==> src/rtl/instruction_issue_unit.sv <==
// Stall-aware fetch/execute sequencer feeding the control signal generator.
// Fetches one word per instruction, walks the five stages, updates PC on retire.
module instruction_issue_unit #(
  parameter logic [31:0] RESET_PC = 32'h0,
  parameter int unsigned TIMEOUT  = 15
) (
  input  logic        Clock,
  input  logic        Reset,
  input  logic        Run,
  input  logic        Stall,
  output logic        ROM1_Read,
  output logic [31:0] ROM_Address,
  input  logic [31:0] ROM_Data,
  input  logic        ROM_Valid,
  input  logic        PC_Select,
  input  logic        INC_Select,
  input  logic [31:0] RA_Value,
  input  logic [31:0] Branch_Offset,
  output logic [31:0] Instruction,
  output logic        Instruction_Valid,
  output logic [2:0]  Stage,
  output logic [31:0] PC_Out,
  output logic [15:0] Instr_Count,
  output logic        Fetch_Error
);

  typedef enum logic [2:0] {
    S_IDLE,
    S_FETCH_REQ,
    S_FETCH_WAIT,
    S_DECODE,
    S_EXECUTE,
    S_MEMORY,
    S_WRITEBACK
  } state_t;

  localparam logic [7:0] WAIT_LAST = 8'(TIMEOUT - 1);

  state_t      state;
  state_t      state_nxt;
  logic [7:0]  wait_cnt;
  logic [31:0] pc;
  logic [31:0] pc_inc;
  logic [31:0] pc_nxt;
  logic        fetch_hit;
  logic        fetch_timeout;
  logic        retire;

  assign fetch_hit     = (state == S_FETCH_WAIT) && ROM_Valid;
  assign fetch_timeout = (state == S_FETCH_WAIT) && !ROM_Valid
                      && (wait_cnt == WAIT_LAST);
  assign retire        = (state == S_WRITEBACK) && !Stall;

  assign pc_inc = INC_Select ? Branch_Offset : 32'd1;
  assign pc_nxt = PC_Select ? pc + pc_inc : RA_Value;

  always_ff @(posedge Clock) begin
    if (Reset) state <= S_IDLE;
    else       state <= state_nxt;
  end

  always_comb begin
    state_nxt = state;
    unique case (state)
      S_IDLE:       if (Run) state_nxt = S_FETCH_REQ;
      S_FETCH_REQ:  state_nxt = S_FETCH_WAIT;
      S_FETCH_WAIT: begin
        if (fetch_hit)          state_nxt = S_DECODE;
        else if (fetch_timeout) state_nxt = S_FETCH_REQ;
      end
      S_DECODE:     if (!Stall) state_nxt = S_EXECUTE;
      S_EXECUTE:    if (!Stall) state_nxt = S_MEMORY;
      S_MEMORY:     if (!Stall) state_nxt = S_WRITEBACK;
      S_WRITEBACK:  if (!Stall) state_nxt = Run ? S_FETCH_REQ : S_IDLE;
      default:      state_nxt = S_IDLE;
    endcase
  end

  always_comb begin
    Stage = 3'd0;
    unique case (1'b1)
      state == S_DECODE:    Stage = 3'd1;
      state == S_EXECUTE:   Stage = 3'd2;
      state == S_MEMORY:    Stage = 3'd3;
      state == S_WRITEBACK: Stage = 3'd4;
      default:              Stage = 3'd0;
    endcase
  end

  assign ROM1_Read         = (state == S_FETCH_REQ);
  assign Instruction_Valid = (Stage != 3'd0);
  assign ROM_Address       = pc;
  assign PC_Out            = pc;

  // Counter is cleared in FETCH_REQ so every FETCH_WAIT entry starts at 0.
  always_ff @(posedge Clock) begin
    if (Reset) begin
      pc          <= RESET_PC;
      Instruction <= 32'h0;
      Instr_Count <= 16'h0;
      Fetch_Error <= 1'b0;
      wait_cnt    <= 8'h0;
    end else begin
      if (state == S_FETCH_REQ)       wait_cnt <= 8'h0;
      else if (state == S_FETCH_WAIT) wait_cnt <= wait_cnt + 8'd1;
      if (fetch_hit)     Instruction <= ROM_Data;
      if (fetch_timeout) Fetch_Error <= 1'b1;
      if (retire) begin
        pc          <= pc_nxt;
        Instr_Count <= Instr_Count + 16'd1;
      end
    end
  end

endmodule

==> config.mk <==
export PLATFORM = ihp-sg13g2
export DESIGN_NAME = instruction_issue_unit
export DESIGN_NICKNAME = d
export VERILOG_FILES = /design/src/rtl/instruction_issue_unit.sv
export SDC_FILE = /design/constraint.sdc
export NUM_CORES = 1
export LEC_CHECK = 0
export CORE_MARGIN = 18
export CORE_UTILIZATION = 55
export CTS_CLUSTER_DIAMETER = 30
export DETAILED_ROUTE_END_ITERATION = 7
export DONT_BUFFER_PORTS = 1
export PLACE_DENSITY = 0.72
export SYNTH_ARGS = -nofsm -noshare
export SYNTH_HDL_FRONTEND = slang
export SYNTH_SLANG_ARGS = --single-unit
==> constraint.sdc <==
create_clock -name Clock -period 4.6 [get_ports Clock]
set_clock_uncertainty 0.2 [all_clocks]
set_input_delay 0.69 -clock Clock [delete_from_list [all_inputs] [get_ports Clock]]
set_output_delay 0.69 -clock Clock [all_outputs]
set_load 0.01 [all_outputs]
==> ihp-sg13g2_excerpts/config.mk <==
# Excerpt of ihp-sg13g2/config.mk
# A value set with ?= is a default, which the design's own settings replace.
export DONT_USE_CELLS += \
sg13g2_lgcp_1 \
sg13g2_sighold \
sg13g2_slgcp_1 \
sg13g2_dfrbp_2
export MIN_ROUTING_LAYER    ?= Metal2
export MAX_ROUTING_LAYER    ?= Metal5
==> ihp-sg13g2_excerpts/tech.lef <==
# Excerpt of ihp-sg13g2/lef/sg13g2_tech.lef
LAYER Metal2
  TYPE ROUTING ;
  DIRECTION VERTICAL ;
  PITCH 0.48 ;
  WIDTH 0.20 ;
END Metal2
LAYER Metal3
  TYPE ROUTING ;
  DIRECTION HORIZONTAL ;
  PITCH 0.42 ;
  WIDTH 0.20 ;
END Metal3
LAYER Metal4
  TYPE ROUTING ;
  DIRECTION VERTICAL ;
  PITCH 0.48 ;
  WIDTH 0.20 ;
END Metal4
LAYER Metal5
  TYPE ROUTING ;
  DIRECTION HORIZONTAL ;
  PITCH 0.42 ;
  WIDTH 0.20 ;
END Metal5
# Excerpt of ihp-sg13g2/lef/sg13g2_stdcell.lef
SITE CoreSite
  CLASS CORE ;
  SIZE 0.48 BY 3.78 ;
END CoreSite
==> ihp-sg13g2_excerpts/setRC.tcl <==
# Excerpt of ihp-sg13g2/setRC.tcl
# kohm/um and pF/um, for estimates until the routed wires are extracted.
set_layer_rc -layer Metal2 -resistance 2.53519E-03 -capacitance 1.69121E-04
set_layer_rc -layer Metal3 -resistance 1.54329E-03 -capacitance 1.82832E-04
set_layer_rc -layer Metal4 -resistance 6.31424E-04 -capacitance 1.66454E-04
set_layer_rc -layer Metal5 -resistance 6.84051E-04 -capacitance 8.57431E-05
set_wire_rc -signal -resistance 2.07259E-03 -capacitance 1.73072E-04
set_wire_rc -clock -resistance 2.48603E-03 -capacitance 1.44812E-04
==> ihp-sg13g2_excerpts/cells.lib <==
/* Excerpt of the cell library that the flow read, with its values unchanged. It holds, for a
   selection of cell families, the type with the most total area after synthesis of the first run.
   It also covers part of the worst setup path after synthesis of the first run. Delay tables are
   given for some arcs of that path. Where several tables fit an arc's edges, the slowest sets its
   delay; tables that set no delay on this path are left out. The other tables are samples, cut to
   their first index points. Other cells, attributes and tables are omitted. */
/* ihp-sg13g2/lib/sg13g2_stdcell_typ_1p20V_25C.lib */
library (sg13g2_stdcell_typ_1p20V_25C) {
  delay_model : table_lookup;
  capacitive_load_unit (1,pf);
  leakage_power_unit : "1pW";
  time_unit : "1ns";
  voltage_unit : "1V";
  input_threshold_pct_fall : 50;
  input_threshold_pct_rise : 50;
  nom_temperature : 25;
  nom_voltage : 1.2;
  output_threshold_pct_fall : 50;
  output_threshold_pct_rise : 50;
  slew_lower_threshold_pct_fall : 20;
  slew_lower_threshold_pct_rise : 20;
  slew_upper_threshold_pct_fall : 80;
  slew_upper_threshold_pct_rise : 80;
  operating_conditions (sg13g2_stdcell_typ_1p20V_25C) {
    process : 1;
    temperature : 25;
    voltage : 1.2;
  }
  lu_table_template (TIMING_DELAY_7x7ds1) {
    variable_1 : input_net_transition;
    variable_2 : total_output_net_capacitance;
  }
  power_lut_template (passive_POWER_7x1ds1) {
    variable_1 : input_transition_time;
  }
  cell (sg13g2_a21oi_1) {
    area : 9.072;
    cell_leakage_power : 114.477;
    pin (Y) {
      direction : "output";
      function : "!((A1*A2)+B1)";
    }
    pin (A1) {
      direction : "input";
      capacitance : 0.00301392;
      rise_capacitance : 0.00298592;
      fall_capacitance : 0.00304192;
    }
    pin (A2) {
      direction : "input";
      capacitance : 0.00304949;
      rise_capacitance : 0.00309582;
      fall_capacitance : 0.00300316;
    }
    pin (B1) {
      direction : "input";
      capacitance : 0.00287829;
      rise_capacitance : 0.0029488;
      fall_capacitance : 0.00280779;
    }
  }
  cell (sg13g2_a221oi_1) {
    area : 14.5152;
    pin (Y) {
      direction : "output";
      function : "!((A1*A2)+(B1*B2)+C1)";
      timing () {
        related_pin : "C1";
        timing_sense : negative_unate;
        timing_type : combinational;
        when : "(!A1 * !A2 * B1 * !B2)";
        cell_fall (TIMING_DELAY_7x7ds1) {
          index_1 ("0.0186, 0.0966, 0.174, 0.3294, 0.6408, 1.263, 2.5074");
          index_2 ("0.001, 0.0234, 0.039, 0.0648, 0.108, 0.18, 0.3");
          values ( \
            "0.0251661, 0.0766591, 0.111326, 0.168722, 0.264718, 0.424709, 0.691215", \
            "0.0502462, 0.123242, 0.160686, 0.219104, 0.315089, 0.474931, 0.74202", \
            "0.0637931, 0.158347, 0.202122, 0.265656, 0.364101, 0.52419, 0.790467", \
            "0.0815354, 0.211204, 0.267073, 0.344023, 0.454387, 0.620766, 0.887927", \
            "0.104704, 0.288325, 0.364567, 0.465874, 0.603414, 0.796157, 1.0811", \
            "0.132301, 0.394867, 0.504128, 0.643297, 0.830224, 1.07615, 1.41609", \
            "0.161733, 0.529665, 0.689672, 0.893531, 1.15271, 1.49212, 1.93593" \
          );
        }
      }
    }
    pin (A1) {
      direction : "input";
      capacitance : 0.00296655;
      rise_capacitance : 0.00294125;
      fall_capacitance : 0.00299185;
    }
    pin (A2) {
      direction : "input";
      capacitance : 0.00300247;
      rise_capacitance : 0.00305076;
      fall_capacitance : 0.00295419;
    }
    pin (B1) {
      direction : "input";
      capacitance : 0.00292453;
      rise_capacitance : 0.00291621;
      fall_capacitance : 0.00293285;
    }
    pin (B2) {
      direction : "input";
      capacitance : 0.00302059;
      rise_capacitance : 0.00308525;
      fall_capacitance : 0.00295594;
    }
    pin (C1) {
      direction : "input";
      capacitance : 0.0028559;
      rise_capacitance : 0.00293337;
      fall_capacitance : 0.00277843;
    }
  }
  cell (sg13g2_buf_4) {
    area : 14.5152;
    pin (X) {
      direction : "output";
      function : "A";
      timing () {
        related_pin : "A";
        timing_sense : positive_unate;
        timing_type : combinational;
        cell_rise (TIMING_DELAY_7x7ds1) {
          index_1 ("0.0186, 0.0966, 0.174, 0.3294, 0.6408, 1.263, 2.5074");
          index_2 ("0.001, 0.0936, 0.156, 0.2592, 0.432, 0.72, 1.2");
          values ( \
            "0.0708627, 0.146472, 0.190494, 0.262318, 0.382614, 0.582578, 0.915767", \
            "0.112562, 0.189354, 0.233147, 0.305124, 0.425221, 0.625319, 0.958699", \
            "0.142069, 0.221334, 0.264958, 0.336668, 0.456993, 0.657009, 0.989728", \
            "0.186016, 0.270647, 0.313167, 0.384914, 0.504516, 0.704125, 1.03711", \
            "0.250398, 0.343617, 0.387176, 0.458528, 0.576566, 0.774763, 1.10751", \
            "0.343592, 0.452729, 0.497676, 0.567669, 0.685707, 0.882699, 1.21466", \
            "0.476174, 0.609273, 0.659483, 0.731131, 0.84833, 1.04444, 1.3752" \
          );
        }
      }
    }
    pin (A) {
      direction : "input";
      capacitance : 0.00370215;
      rise_capacitance : 0.0038592;
      fall_capacitance : 0.00354511;
    }
  }
  cell (sg13g2_dfrbpq_1) {
    area : 48.9888;
    cell_leakage_power : 510.516;
    pin (Q) {
      direction : "output";
      function : "IQ";
    }
    pin (CLK) {
      direction : "input";
      capacitance : 0.00276968;
      rise_capacitance : 0.00296935;
      fall_capacitance : 0.00253673;
      internal_power () {
        rise_power (passive_POWER_7x1ds1) {
          index_1 ("0.0186, 0.0966, 0.174");
          values ( \
            "0.0110468, 0.0106605, 0.0106869" \
          );
        }
      }
    }
    pin (D) {
      direction : "input";
      capacitance : 0.00141962;
      rise_capacitance : 0.00140953;
      fall_capacitance : 0.00142972;
    }
    pin (RESET_B) {
      direction : "input";
      capacitance : 0.00508666;
      rise_capacitance : 0.00509659;
      fall_capacitance : 0.00507838;
    }
    ff (IQ,IQN) {
      clear : "RESET_B'";
      clocked_on : "CLK";
      next_state : "D";
    }
  }
  cell (sg13g2_nand2_1) {
    area : 7.2576;
    cell_leakage_power : 81.2456;
    pin (Y) {
      direction : "output";
      function : "!(A*B)";
    }
    pin (A) {
      direction : "input";
      capacitance : 0.00288593;
      rise_capacitance : 0.00292764;
      fall_capacitance : 0.00284422;
    }
    pin (B) {
      direction : "input";
      capacitance : 0.00297812;
      rise_capacitance : 0.00309603;
      fall_capacitance : 0.0028602;
    }
  }
  cell (sg13g2_or4_1) {
    area : 14.5152;
    pin (X) {
      direction : "output";
      function : "(A+B+C+D)";
      timing () {
        related_pin : "B";
        timing_sense : positive_unate;
        timing_type : combinational;
        cell_rise (TIMING_DELAY_7x7ds1) {
          index_1 ("0.0186, 0.0966, 0.174, 0.3294, 0.6408, 1.263, 2.5074");
          index_2 ("0.001, 0.0234, 0.039, 0.0648, 0.108, 0.18, 0.3");
          values ( \
            "0.0667696, 0.135036, 0.178975, 0.250824, 0.370919, 0.570563, 0.903066", \
            "0.108124, 0.176745, 0.220636, 0.292586, 0.412757, 0.612289, 0.944758", \
            "0.13646, 0.206272, 0.250108, 0.322138, 0.442327, 0.642044, 0.974451", \
            "0.177688, 0.250115, 0.293567, 0.365563, 0.485663, 0.685311, 1.01757", \
            "0.236231, 0.315369, 0.358799, 0.430532, 0.550011, 0.749294, 1.08165", \
            "0.313037, 0.406215, 0.44978, 0.520669, 0.639086, 0.838066, 1.16969", \
            "0.408486, 0.523287, 0.570751, 0.64175, 0.761593, 0.959694, 1.29159" \
          );
        }
      }
    }
    pin (A) {
      direction : "input";
      capacitance : 0.00258785;
      rise_capacitance : 0.00260102;
      fall_capacitance : 0.00257468;
    }
    pin (B) {
      direction : "input";
      capacitance : 0.00249715;
      rise_capacitance : 0.00253225;
      fall_capacitance : 0.00246206;
    }
    pin (C) {
      direction : "input";
      capacitance : 0.00246439;
      rise_capacitance : 0.00251537;
      fall_capacitance : 0.00241342;
    }
    pin (D) {
      direction : "input";
      capacitance : 0.00238229;
      rise_capacitance : 0.00248657;
      fall_capacitance : 0.00227801;
    }
  }
}
# Cells and area after synthesis of the first run, for the excerpt's cell types
# synth_cells_by_type
lib_cell	count	total_area_um2
dfrbpq_1	92	4507.0
a21oi_1	118	1070.5
nand2_1	147	1066.9
a221oi_1	28	406.4
buf_4	17	246.8
or4_1	3	43.5
types not in the excerpt (36)	720	6962.6
all cells	1125	14303.7

# Cell delays on the worst setup path before layout of the first run
# OpenSTA, ideal clock, no wires.
# synth_launch
path_type	input -> register
input_arrival_ns	0.6900
# synth_arcs
lib_cell	arc	edge_in_out	input_transition_ns	load_cap_pF	cell_delay_ns	out_arrival_ns
buf_2	A->X	rise->rise	0.0000	0.0324	0.0950	0.7850
a22oi_1	A2->Y	rise->fall	0.0756	0.0050	0.0886	0.8735
or4_1	B->X	fall->fall	0.0639	0.0031	0.2050	1.0785
a22oi_1	A1->Y	fall->rise	0.0425	0.0023	0.0703	1.1488
buf_1	A->X	rise->rise	0.0696	0.0144	0.1110	1.2599
a221oi_1	C1->Y	rise->fall	0.0690	0.0022	0.0449	1.3047
nand3b_1	A_N->Y	fall->fall	0.0647	0.0036	0.1105	1.4152
buf_4	A->X	fall->fall	0.0627	0.0234	0.0992	1.5144
a221oi_1	A2->Y	fall->rise	0.0340	0.0027	0.1394	1.6539
buf_2	A->X	rise->rise	0.1044	0.0230	0.1302	1.7841
or4_1	B->X	rise->rise	0.0602	0.0039	0.0976	1.8817
buf_4	A->X	rise->rise	0.0340	0.0216	0.0959	1.9776
a21oi_1	A2->Y	rise->fall	0.0392	0.0030	0.0600	2.0376
nor4_1	B->Y	fall->rise	0.0555	0.0071	0.1951	2.2327
o21ai_1	A2->Y	rise->fall	0.1807	0.0029	0.0866	2.3193
a221oi_1	B1->Y	fall->rise	0.0485	0.0054	0.1450	2.4643
nand3b_1	A_N->Y	rise->rise	0.1373	0.0025	0.1040	2.5683
and4_1	B->X	rise->rise	0.0374	0.0014	0.1362	2.7045
# synth_capture
t_arrival_ns	2.7045
required_time_ns	4.2801
path_slack_ns	1.5755

==> results of run 1 <==
## cell families after synthesis
logic type | synth area share
AND/OR/NAND/NOR | 0.295
AO/OA/AOI/OAI | 0.208
buffers and inverters | 0.117
flip-flops | 0.315
XOR/XNOR | 0.0507
multiplexers | 0.0140
other | 0.000507
## routing by layer
metal   wire length [µm]  vias up
Metal1                 -     3829
Metal2             16800     3429
Metal3             12900      273
Metal4              1700        0
Metal5                 0        -
## state kept, by name, indices dropped and copies added (netlist names)
name         flops
Instruction     32
PC_Out          32
Instr_Count     16
wait_cnt         8
state            3
Fetch_Error      1
## cell usage in the layout, fill, tap and decap left out, types with 16 or more instances in the layout
cell,netlist,layout
buf_16,3,16
a21o_1,24,24
tiehi,1,92
xor2_1,26,26
o21ai_1,95,95
nor2b_1,23,23
nand3_1,37,37
nor4_1,16,16
buf_1,105,52
inv_1,37,41
a221oi_1,28,28
dfrbpq_1,92,92
nand4_1,21,21
a22oi_1,28,28
nand2b_1,26,26
nor3_1,46,46
nor2_1,94,94
and2_1,34,34
nand2_1,147,147
xnor2_1,24,24
a21oi_1,118,118
## critical path, stage by stage (launching register included)
cell	delay [ns]
dfrbpq_1	0.27
buf_1	0.21
a22oi_1	0.13
or4_1	0.23
a22oi_1	0.24
a221oi_1	0.09
nand3b_1	0.29
a221oi_1	0.46
or4_1	0.29
a21oi_1	0.09
nor4_1	0.21
o21ai_1	0.10
a221oi_1	0.16
nand3b_1	0.11
and4_1	0.14
## final cells by class
cell class / instances / area [µm²] / area share
multi-input cells: 844 / 8120 / 0.554
clock inverters: 4 / 21.8 / 0.00148
tie cells: 92 / 668 / 0.0455
inverters: 38 / 209 / 0.0142
flip-flops and latches: 92 / 4510 / 0.307
clock buffers: 17 / 749 / 0.0511
repair buffers: 53 / 386 / 0.0264
## power breakdown
group	switching, mW	internal (mW)
Combinational	0.0611	0.0399
Sequential	0.00693	1.10
Clock	0.258	0.523
## worst paths after layout
check                               startpoint             end  slack [ns]
worst max-delay path                PC_Out[14]      PC_Out[31]        1.26
worst min-delay path            Instruction[7]  Instruction[7]        0.13
worst max register to register      PC_Out[14]      PC_Out[31]        1.26
worst min register to register  Instruction[7]  Instruction[7]        0.13
## stage by stage
step | std cells | cell area [µm²]
floorplan | 1216 | 15000
global placement | 1119 | 13900
detailed placement | 1119 | 13900
CTS | 1140 | 14700
global route | 1140 | 14700
finish | 1140 | 14700
==> flow_metrics.tcl, run 1 <==
set metrics [dict create \
    status "finished with violations" \
    failed_checks "max-fanout violations" \
    cts-buffers-inserted 17 \
    clock_sinks 92 \
    dp_hpwl_um 24300 \
    synth.area.top_cells "dfrbpq_1 32%, a21oi_1 7.5%, nand2_1 7.5%, o21ai_1 6.0%, buf_1 5.3%" \
    syn_to_final_growth_pct 2.51 \
    post-place-ws_ns 1.12 \
    clk_pin_slew_ns 0.03 \
    worstSetupStartpointType "flop" \
    gr-usage-metal2 0.288 \
    reg2reg_depth 14 \
    drv_fanout 1 \
    tns_ns 0 \
    clockBufferDepth 2 \
    critPathArrivalTime_ns 3.32 \
    die_h_um 197 \
    max_freq_mhz 299 \
    taps 0 \
    hold_class "reg2reg" \
    slew_viol_final 0 \
    cp_data_required_time_ns 4.58 \
    synth_common_cells "147 x nand2_1, 118 x a21oi_1, 105 x buf_1" \
    ir_drop_mv 4.59 \
    yosysTopAreaCell "dfrbpq_1" \
    grt_pass1_wl_um 48600 \
    maxCapViolCount 0 \
    row_count 42 \
    viasPerCell 6.61 \
    first_global_vias 7123 \
    final_nets 1241 \
    yosys.cell_types.count 42 \
    gp_congestion 0.514 \
    finalCritPeriodShare 0.727 \
    fillerInstances 1466 \
    routed_wl_um 31400 \
    first_pass_iters 4 \
    postCtsSetupBuffers 0 \
    syn_area_mm2 0.0143 \
    fin_crit_ns 3.34 \
    grt_max_degree 96 \
    hold_path_depth 2 \
    hold_ws_ns 0.128 \
    yosysSeqAreaShare 0.315 \
    synthesis.instances 1125 \
    num_io_pins 221 \
    cts_max_level 4 \
    cts-root-buf "buf_8" \
    crit_type "reg2reg" \
    power.leakage_nw 731 \
    die_x_um 197 \
    tightest_slew_ns 0.455 \
    grt.total_usage 0.107 \
    grt_use_metal3 0.153 \
    wire_per_inst_um 27.6 \
    top_usage_layer "Metal2" \
    ys_seq_elements 92 \
    initial_core_util 0.560 \
    synth_top_area_share 0.315 \
    synth.avg_cell_area_um2 12.7 \
    drive_above_1_share 0.0254 \
    power_density_mw_per_mm2 135 \
    end_kind "flop" \
    setup_ws_ns 1.26 \
    cp_max_fo 8 \
    grt_util_metal4 0.00286 \
    core_area_mm2 0.0255 \
    fin_util 0.574 \
    cts_tree "built" \
    post_cts_resized 0 \
    setup_viol 0 \
    clk_latency_ns 0.30 \
    io_buffers 0 \
    antenna_found_initial 0 \
    ant_nets 0 \
    synth_most_common_cell "nand2_1" \
    hold_viol_final 0 \
    cts_hold_buf 0 \
    route.detailed.drc 0 \
    dieArea_mm2 0.0389 \
    rsz0062_at_grt "false" \
    vias 7531 \
    ys_warn_count 1 \
    max_slew_margin 0.819 \
    synth_ff_type "dfrbpq_1" \
    antennaDiodeCount 0 \
    power.total_mw 1.99 \
    drt_iter0_drc 599 \
    grt-ovfl-total 0 \
]
(Power assumes the default switching activity.)
==> inputs of run 2 (changes only) <==
--- a/config.mk
+++ b/config.mk
@@ -10,7 +10,7 @@
 export CTS_CLUSTER_DIAMETER = 30
 export DETAILED_ROUTE_END_ITERATION = 7
 export DONT_BUFFER_PORTS = 1
-export PLACE_DENSITY = 0.72
+export PLACE_DENSITY = 0.74
 export SYNTH_ARGS = -nofsm -noshare
 export SYNTH_HDL_FRONTEND = slang
 export SYNTH_SLANG_ARGS = --single-unit
==> constraint.sdc (replaced) <==
create_clock -name Clock -period 3 [get_ports Clock]
set_clock_uncertainty 0.2 [all_clocks]
set_input_delay 0.45 -clock Clock [delete_from_list [all_inputs] [get_ports Clock]]
set_output_delay 0.45 -clock Clock [all_outputs]
set_load 0.01 [all_outputs]
==> flow_metrics.tcl, run 2 (synthesized netlist as in run 1, its figures left out) <==
set metrics [dict create \
    status "finished with violations" \
    failed_checks "max-fanout violations" \
    clkPwrFrac 0.394 \
    crit_path_cell_trace "a22oi_1, o21ai_1, a221oi_1, o21ai_1, a22oi_1, nand4_1, a22oi_1, a21oi_2, o21ai_1, a221oi_1, a21o_2, a21o_1" \
    antennaDiodeCount 0 \
    finalCritPeriodShare 0.939 \
    viasPerCell 6.66 \
    final_cells 1162 \
    routed_wl_um 31300 \
    tns_ns 0 \
    grt.total_usage 0.106 \
    pwr-share-comb 0.052 \
    hold_ws_ns 0.0106 \
    drive_above_1_share 0.0258 \
    post-place-ws_ns 0.0615 \
    fin_crit_ns 2.82 \
    path_buf_inv 0 \
    setup_ws_ns 0.184 \
    syn_to_final_growth_pct 3.87 \
    clockBufferDepth 2 \
    clock_sinks 92 \
    row_count 42 \
    power.leakage_nw 719 \
    hold_class "in2reg" \
    dieArea_mm2 0.0389 \
    critical_path.top_delay_family "compound AO/OA/AOI/OAI gates" \
    initial_core_util 0.560 \
    io_buffers 0 \
    switching_share 0.166 \
    gp_congestion 0.527 \
    ir_drop_mv 4.99 \
    max_stage_delay_ns 0.37 \
    first_pass_iters 4 \
    clk_pin_slew_ns 0.03 \
    first_global_vias 7168 \
    clk_latency_ns 0.30 \
    route.detailed.drc 0 \
    max_slew_margin 0.853 \
    dp.cells 1136 \
    end_kind "flop" \
    final_common_cell "nand2_1" \
    rsz0062_at_grt "false" \
    power_density_mw_per_mm2 206 \
    fin_area_mm2 0.0149 \
    wire_per_inst_um 26.9 \
    taps 0 \
    pwr-share-seq 0.554 \
    cp_max_fo 8 \
    maxCapViolCount 0 \
    slew_viol_final 0 \
    fin_util 0.582 \
    cts_tree "built" \
    layout_common_cells "147 x nand2_1, 118 x a21oi_1, 95 x o21ai_1" \
    internal-power_mw 2.55 \
    antenna_found_initial 0 \
    cp_data_required_time_ns 2.99 \
    critPathArrivalTime_ns 2.80 \
    ant_nets 0 \
    critPathSlowestCell "nand4_1" \
    grt_pass1_wl_um 48400 \
    placed_cell_area_mm2 0.0140 \
    dp_hpwl_um 23800 \
    crit_type "reg2reg" \
    grt-ovfl-total 0 \
    cts-buffers-inserted 17 \
    num_io_pins 221 \
    die_h_um 197 \
    vias 7734 \
    drt_iter0_drc 633 \
    cts-root-buf "buf_8" \
    hold_viol_final 0 \
    drv_fanout 1 \
    core_area_mm2 0.0255 \
    fillerInstances 1471 \
    die_x_um 197 \
    tightest_slew_ns 0.369 \
    cts_max_level 4 \
    worstSetupStartpointType "flop" \
    p_sw_mw 0.507 \
    final_nets 1263 \
    setup_viol 0 \
    max_freq_mhz 355 \
    grt_max_degree 96 \
    power.total_mw 3.05 \
]
## run 2: changes by cell type in the layout (fill, tap and decap cells not counted), sizes merged
| cell | before | now |
|---|---|---|
| dlygate4sd3 | 0 | 2 |
| buf | 70 | 90 |
## run 2: path summary, 6_finish.rpt
kind | startpoint | endpoint | slack [ns] | cells after the start
setup reg to reg | PC_Out[6] | PC_Out[20] | 0.18 | 12
setup / recovery | PC_Out[6] | PC_Out[20] | 0.18 | 12
hold reg to reg | Instruction[23] | Instruction[23] | 0.13 | 2
hold / removal | Reset | PC_Out[15] | 0.01 | 1
## run 2: power groups by stage
stage / combinational, mW / sequential [mW] / clock, mW
after floorplan: 0.187 / 1.70 / 0
after global placement: 0.149 / 1.71 / 0
after detailed placement: 0.151 / 1.71 / 0
after CTS: 0.151 / 1.69 / 1.22
after global routing: 0.177 / 1.69 / 1.27
final: 0.158 / 1.69 / 1.20
## run 2: final cells by class
| cell class | instances | area, µm² | area share |
|---|---|---|---|
| Timing Repair Buffer | 75 | 570 | 0.0383 |
| Inverter | 38 | 209 | 0.0140 |
| Tie cell | 92 | 668 | 0.0449 |
| Clock buffer | 17 | 749 | 0.0504 |
| Clock inverter | 4 | 21.8 | 0.00147 |
| Multi-Input combinational cell | 844 | 8130 | 0.547 |
| Sequential cell | 92 | 4510 | 0.303 |
## run 2: what timing repair did
item                                    CTS  global route
setup buffers                             0             3
resized for setup                         0             1
endpoints found under the hold margin     0             1
endpoints found under the setup margin    0             1
hold buffers                              0             2
## run 2: per-layer routing
metal,track usage,vias to the layer above,wire [µm]
Metal5,0,-,13
Metal2,0.277,3591,16700
Metal3,0.159,248,13500
Metal1,-,3889,-
Metal4,0.000457,6,1060
==> inputs of run 3 (changes only) <==
--- a/config.mk
+++ b/config.mk
@@ -10,7 +10,7 @@
 export CTS_CLUSTER_DIAMETER = 30
 export DETAILED_ROUTE_END_ITERATION = 7
 export DONT_BUFFER_PORTS = 1
-export PLACE_DENSITY = 0.74
+export PLACE_DENSITY = 0.78
 export SYNTH_ARGS = -nofsm -noshare
 export SYNTH_HDL_FRONTEND = slang
 export SYNTH_SLANG_ARGS = --single-unit
==> flow_metrics.tcl, run 3 (synthesized netlist as in run 1, its figures left out) <==
set metrics [dict create \
    drv_fanout 1 \
    viasPerCell 6.61 \
    failed_checks "max-fanout violations" \
    vias 7661 \
    end_kind "flop" \
    first_pass_iters 5 \
    finalCritPeriodShare 0.915 \
    setup_ws_ns 0.254 \
    rsz0062_at_grt "false" \
    antenna_found_initial 0 \
    final_nets 1260 \
    clk_pin_slew_ns 0.03 \
    final_cells 1159 \
    grt_pass1_wl_um 48400 \
    clockBufferDepth 2 \
    dp.cells 1133 \
    hold_viol_final 0 \
    cts_max_level 4 \
    placed_cell_area_mm2 0.0140 \
    ir_drop_mv 8.53 \
    cp_max_fo 7 \
    tns_ns 0 \
    grt.total_usage 0.106 \
    critPathArrivalTime_ns 2.74 \
    ff2ff_setup_slack_ns 0.25 \
    gp_congestion 0.524 \
    ant_nets 0 \
    post-place-ws_ns 0.0409 \
    slew_viol_final 0 \
    clk_latency_ns 0.30 \
    power.leakage_nw 724 \
    io_buffers 0 \
    grt-ovfl-total 0 \
    worstSetupStartpointType "flop" \
    startpoint "PC_Out[8]" \
    final_common_cell "nand2_1" \
    drive_above_1_share 0.0259 \
    route.detailed.drc 0 \
    grt_max_degree 96 \
    worstHoldStart "Reset" \
    worstReg2RegEnd "PC_Out[20]" \
    hold_path_depth 1 \
    wire_per_inst_um 26.9 \
    cts-buffers-inserted 17 \
    antennaDiodeCount 0 \
    maxCapViolCount 0 \
    cts_tree "built" \
    initial_core_util 0.560 \
    row_count 42 \
    cts-root-buf "buf_8" \
    status "finished with violations" \
    layout_common_cells "147 x nand2_1, 118 x a21oi_1, 95 x o21ai_1" \
    routed_wl_um 31200 \
    syn_to_final_growth_pct 3.55 \
    max_slew_margin 0.874 \
    clock_sinks 92 \
    setup_viol 0 \
    first_global_vias 7272 \
    max_freq_mhz 364 \
    tightest_slew_ns 0.315 \
    taps 0 \
    r2r-start "PC_Out[8]" \
    core_area_mm2 0.0255 \
    dp_hpwl_um 23900 \
    reg2reg_depth 14 \
    whs_endpoint "PC_Out[15]" \
    cp_data_required_time_ns 2.99 \
    drt_iter0_drc 712 \
    power_density_mw_per_mm2 206 \
    power.total_mw 3.05 \
    die_x_um 197 \
    fin_area_mm2 0.0148 \
    dieArea_mm2 0.0389 \
    hold_class "in2reg" \
    die_h_um 197 \
    fin_crit_ns 2.75 \
    num_io_pins 221 \
    crit_type "reg2reg" \
]
run 3: changes by cell type in the layout (fill, tap and decap cells not counted), sizes merged:
cell / change
buf: -2
dlygate4sd3: -1
run 3: worst max-delay path by stage:
stage / to / slack [ns] / cells past startpoint
after detailed placement: PC_Out[31] / 0.04 / 15
final: PC_Out[20] / 0.25 / 14
after global routing: PC_Out[20] / 0.01 / 14
after floorplan: PC_Out[31] / 0.22 / 18
after CTS: PC_Out[31] / 0.26 / 14
after global placement: PC_Out[31] / 0.10 / 15
run 3: worst max-delay path, stage by stage (launching register included):
cell,delay (ns)
dfrbpq_1,0.28
buf_1,0.14
and2_1,0.08
a221oi_1,0.18
buf_1,0.15
and2_1,0.11
a221oi_1,0.10
nand4_1,0.12
nand4_1,0.30
a22oi_1,0.24
a21oi_2,0.17
o21ai_1,0.17
a221oi_1,0.12
a21o_2,0.16
a21o_1,0.11
run 3: timing repair:
action	4_1_cts	5_1_grt
hold endpoints to repair	0	6
hold buffers	0	1
setup buffers	0	4
resized for setup	0	0
endpoints found under the setup margin	0	1
run 3: power by group:
group | total [mW] | switching [mW] | internal, mW
sequential | 1.69 | 0.0106 | 1.68
clock | 1.20 | 0.396 | 0.802
combinational | 0.156 | 0.0943 | 0.0619
run 3: layout make-up:
| cell class | instances | area, µm² |
|---|---|---|
| Tie cell | 92 | 668 |
| Multi-Input combinational cell | 844 | 8120 |
| Clock buffer | 17 | 749 |
| Inverter | 38 | 209 |
| Timing Repair Buffer | 72 | 535 |
| Fill cell | 1467 | 10700 |
| Clock inverter | 4 | 21.8 |
| Sequential cell | 92 | 4510 |
run 3: metal layers:
metal   vias to the layer above  track usage  routed length (µm)
Metal5                        -            0                   0
Metal4                        0     0.000686                1080
Metal3                      212        0.158               13100
Metal2                     3579        0.278               17000
Metal1                     3870            -                   -
run 3: per-stage QoR:
step	utilization	hold WS, ns
6_report	0.580	0.0135
5_1_grt	0.580	0.00772
4_1_cts	0.578	0.0122
3_5_place_dp	0.548	0.126
3_3_place_gp	0.548	0.122
2_1_floorplan	-	0.0948
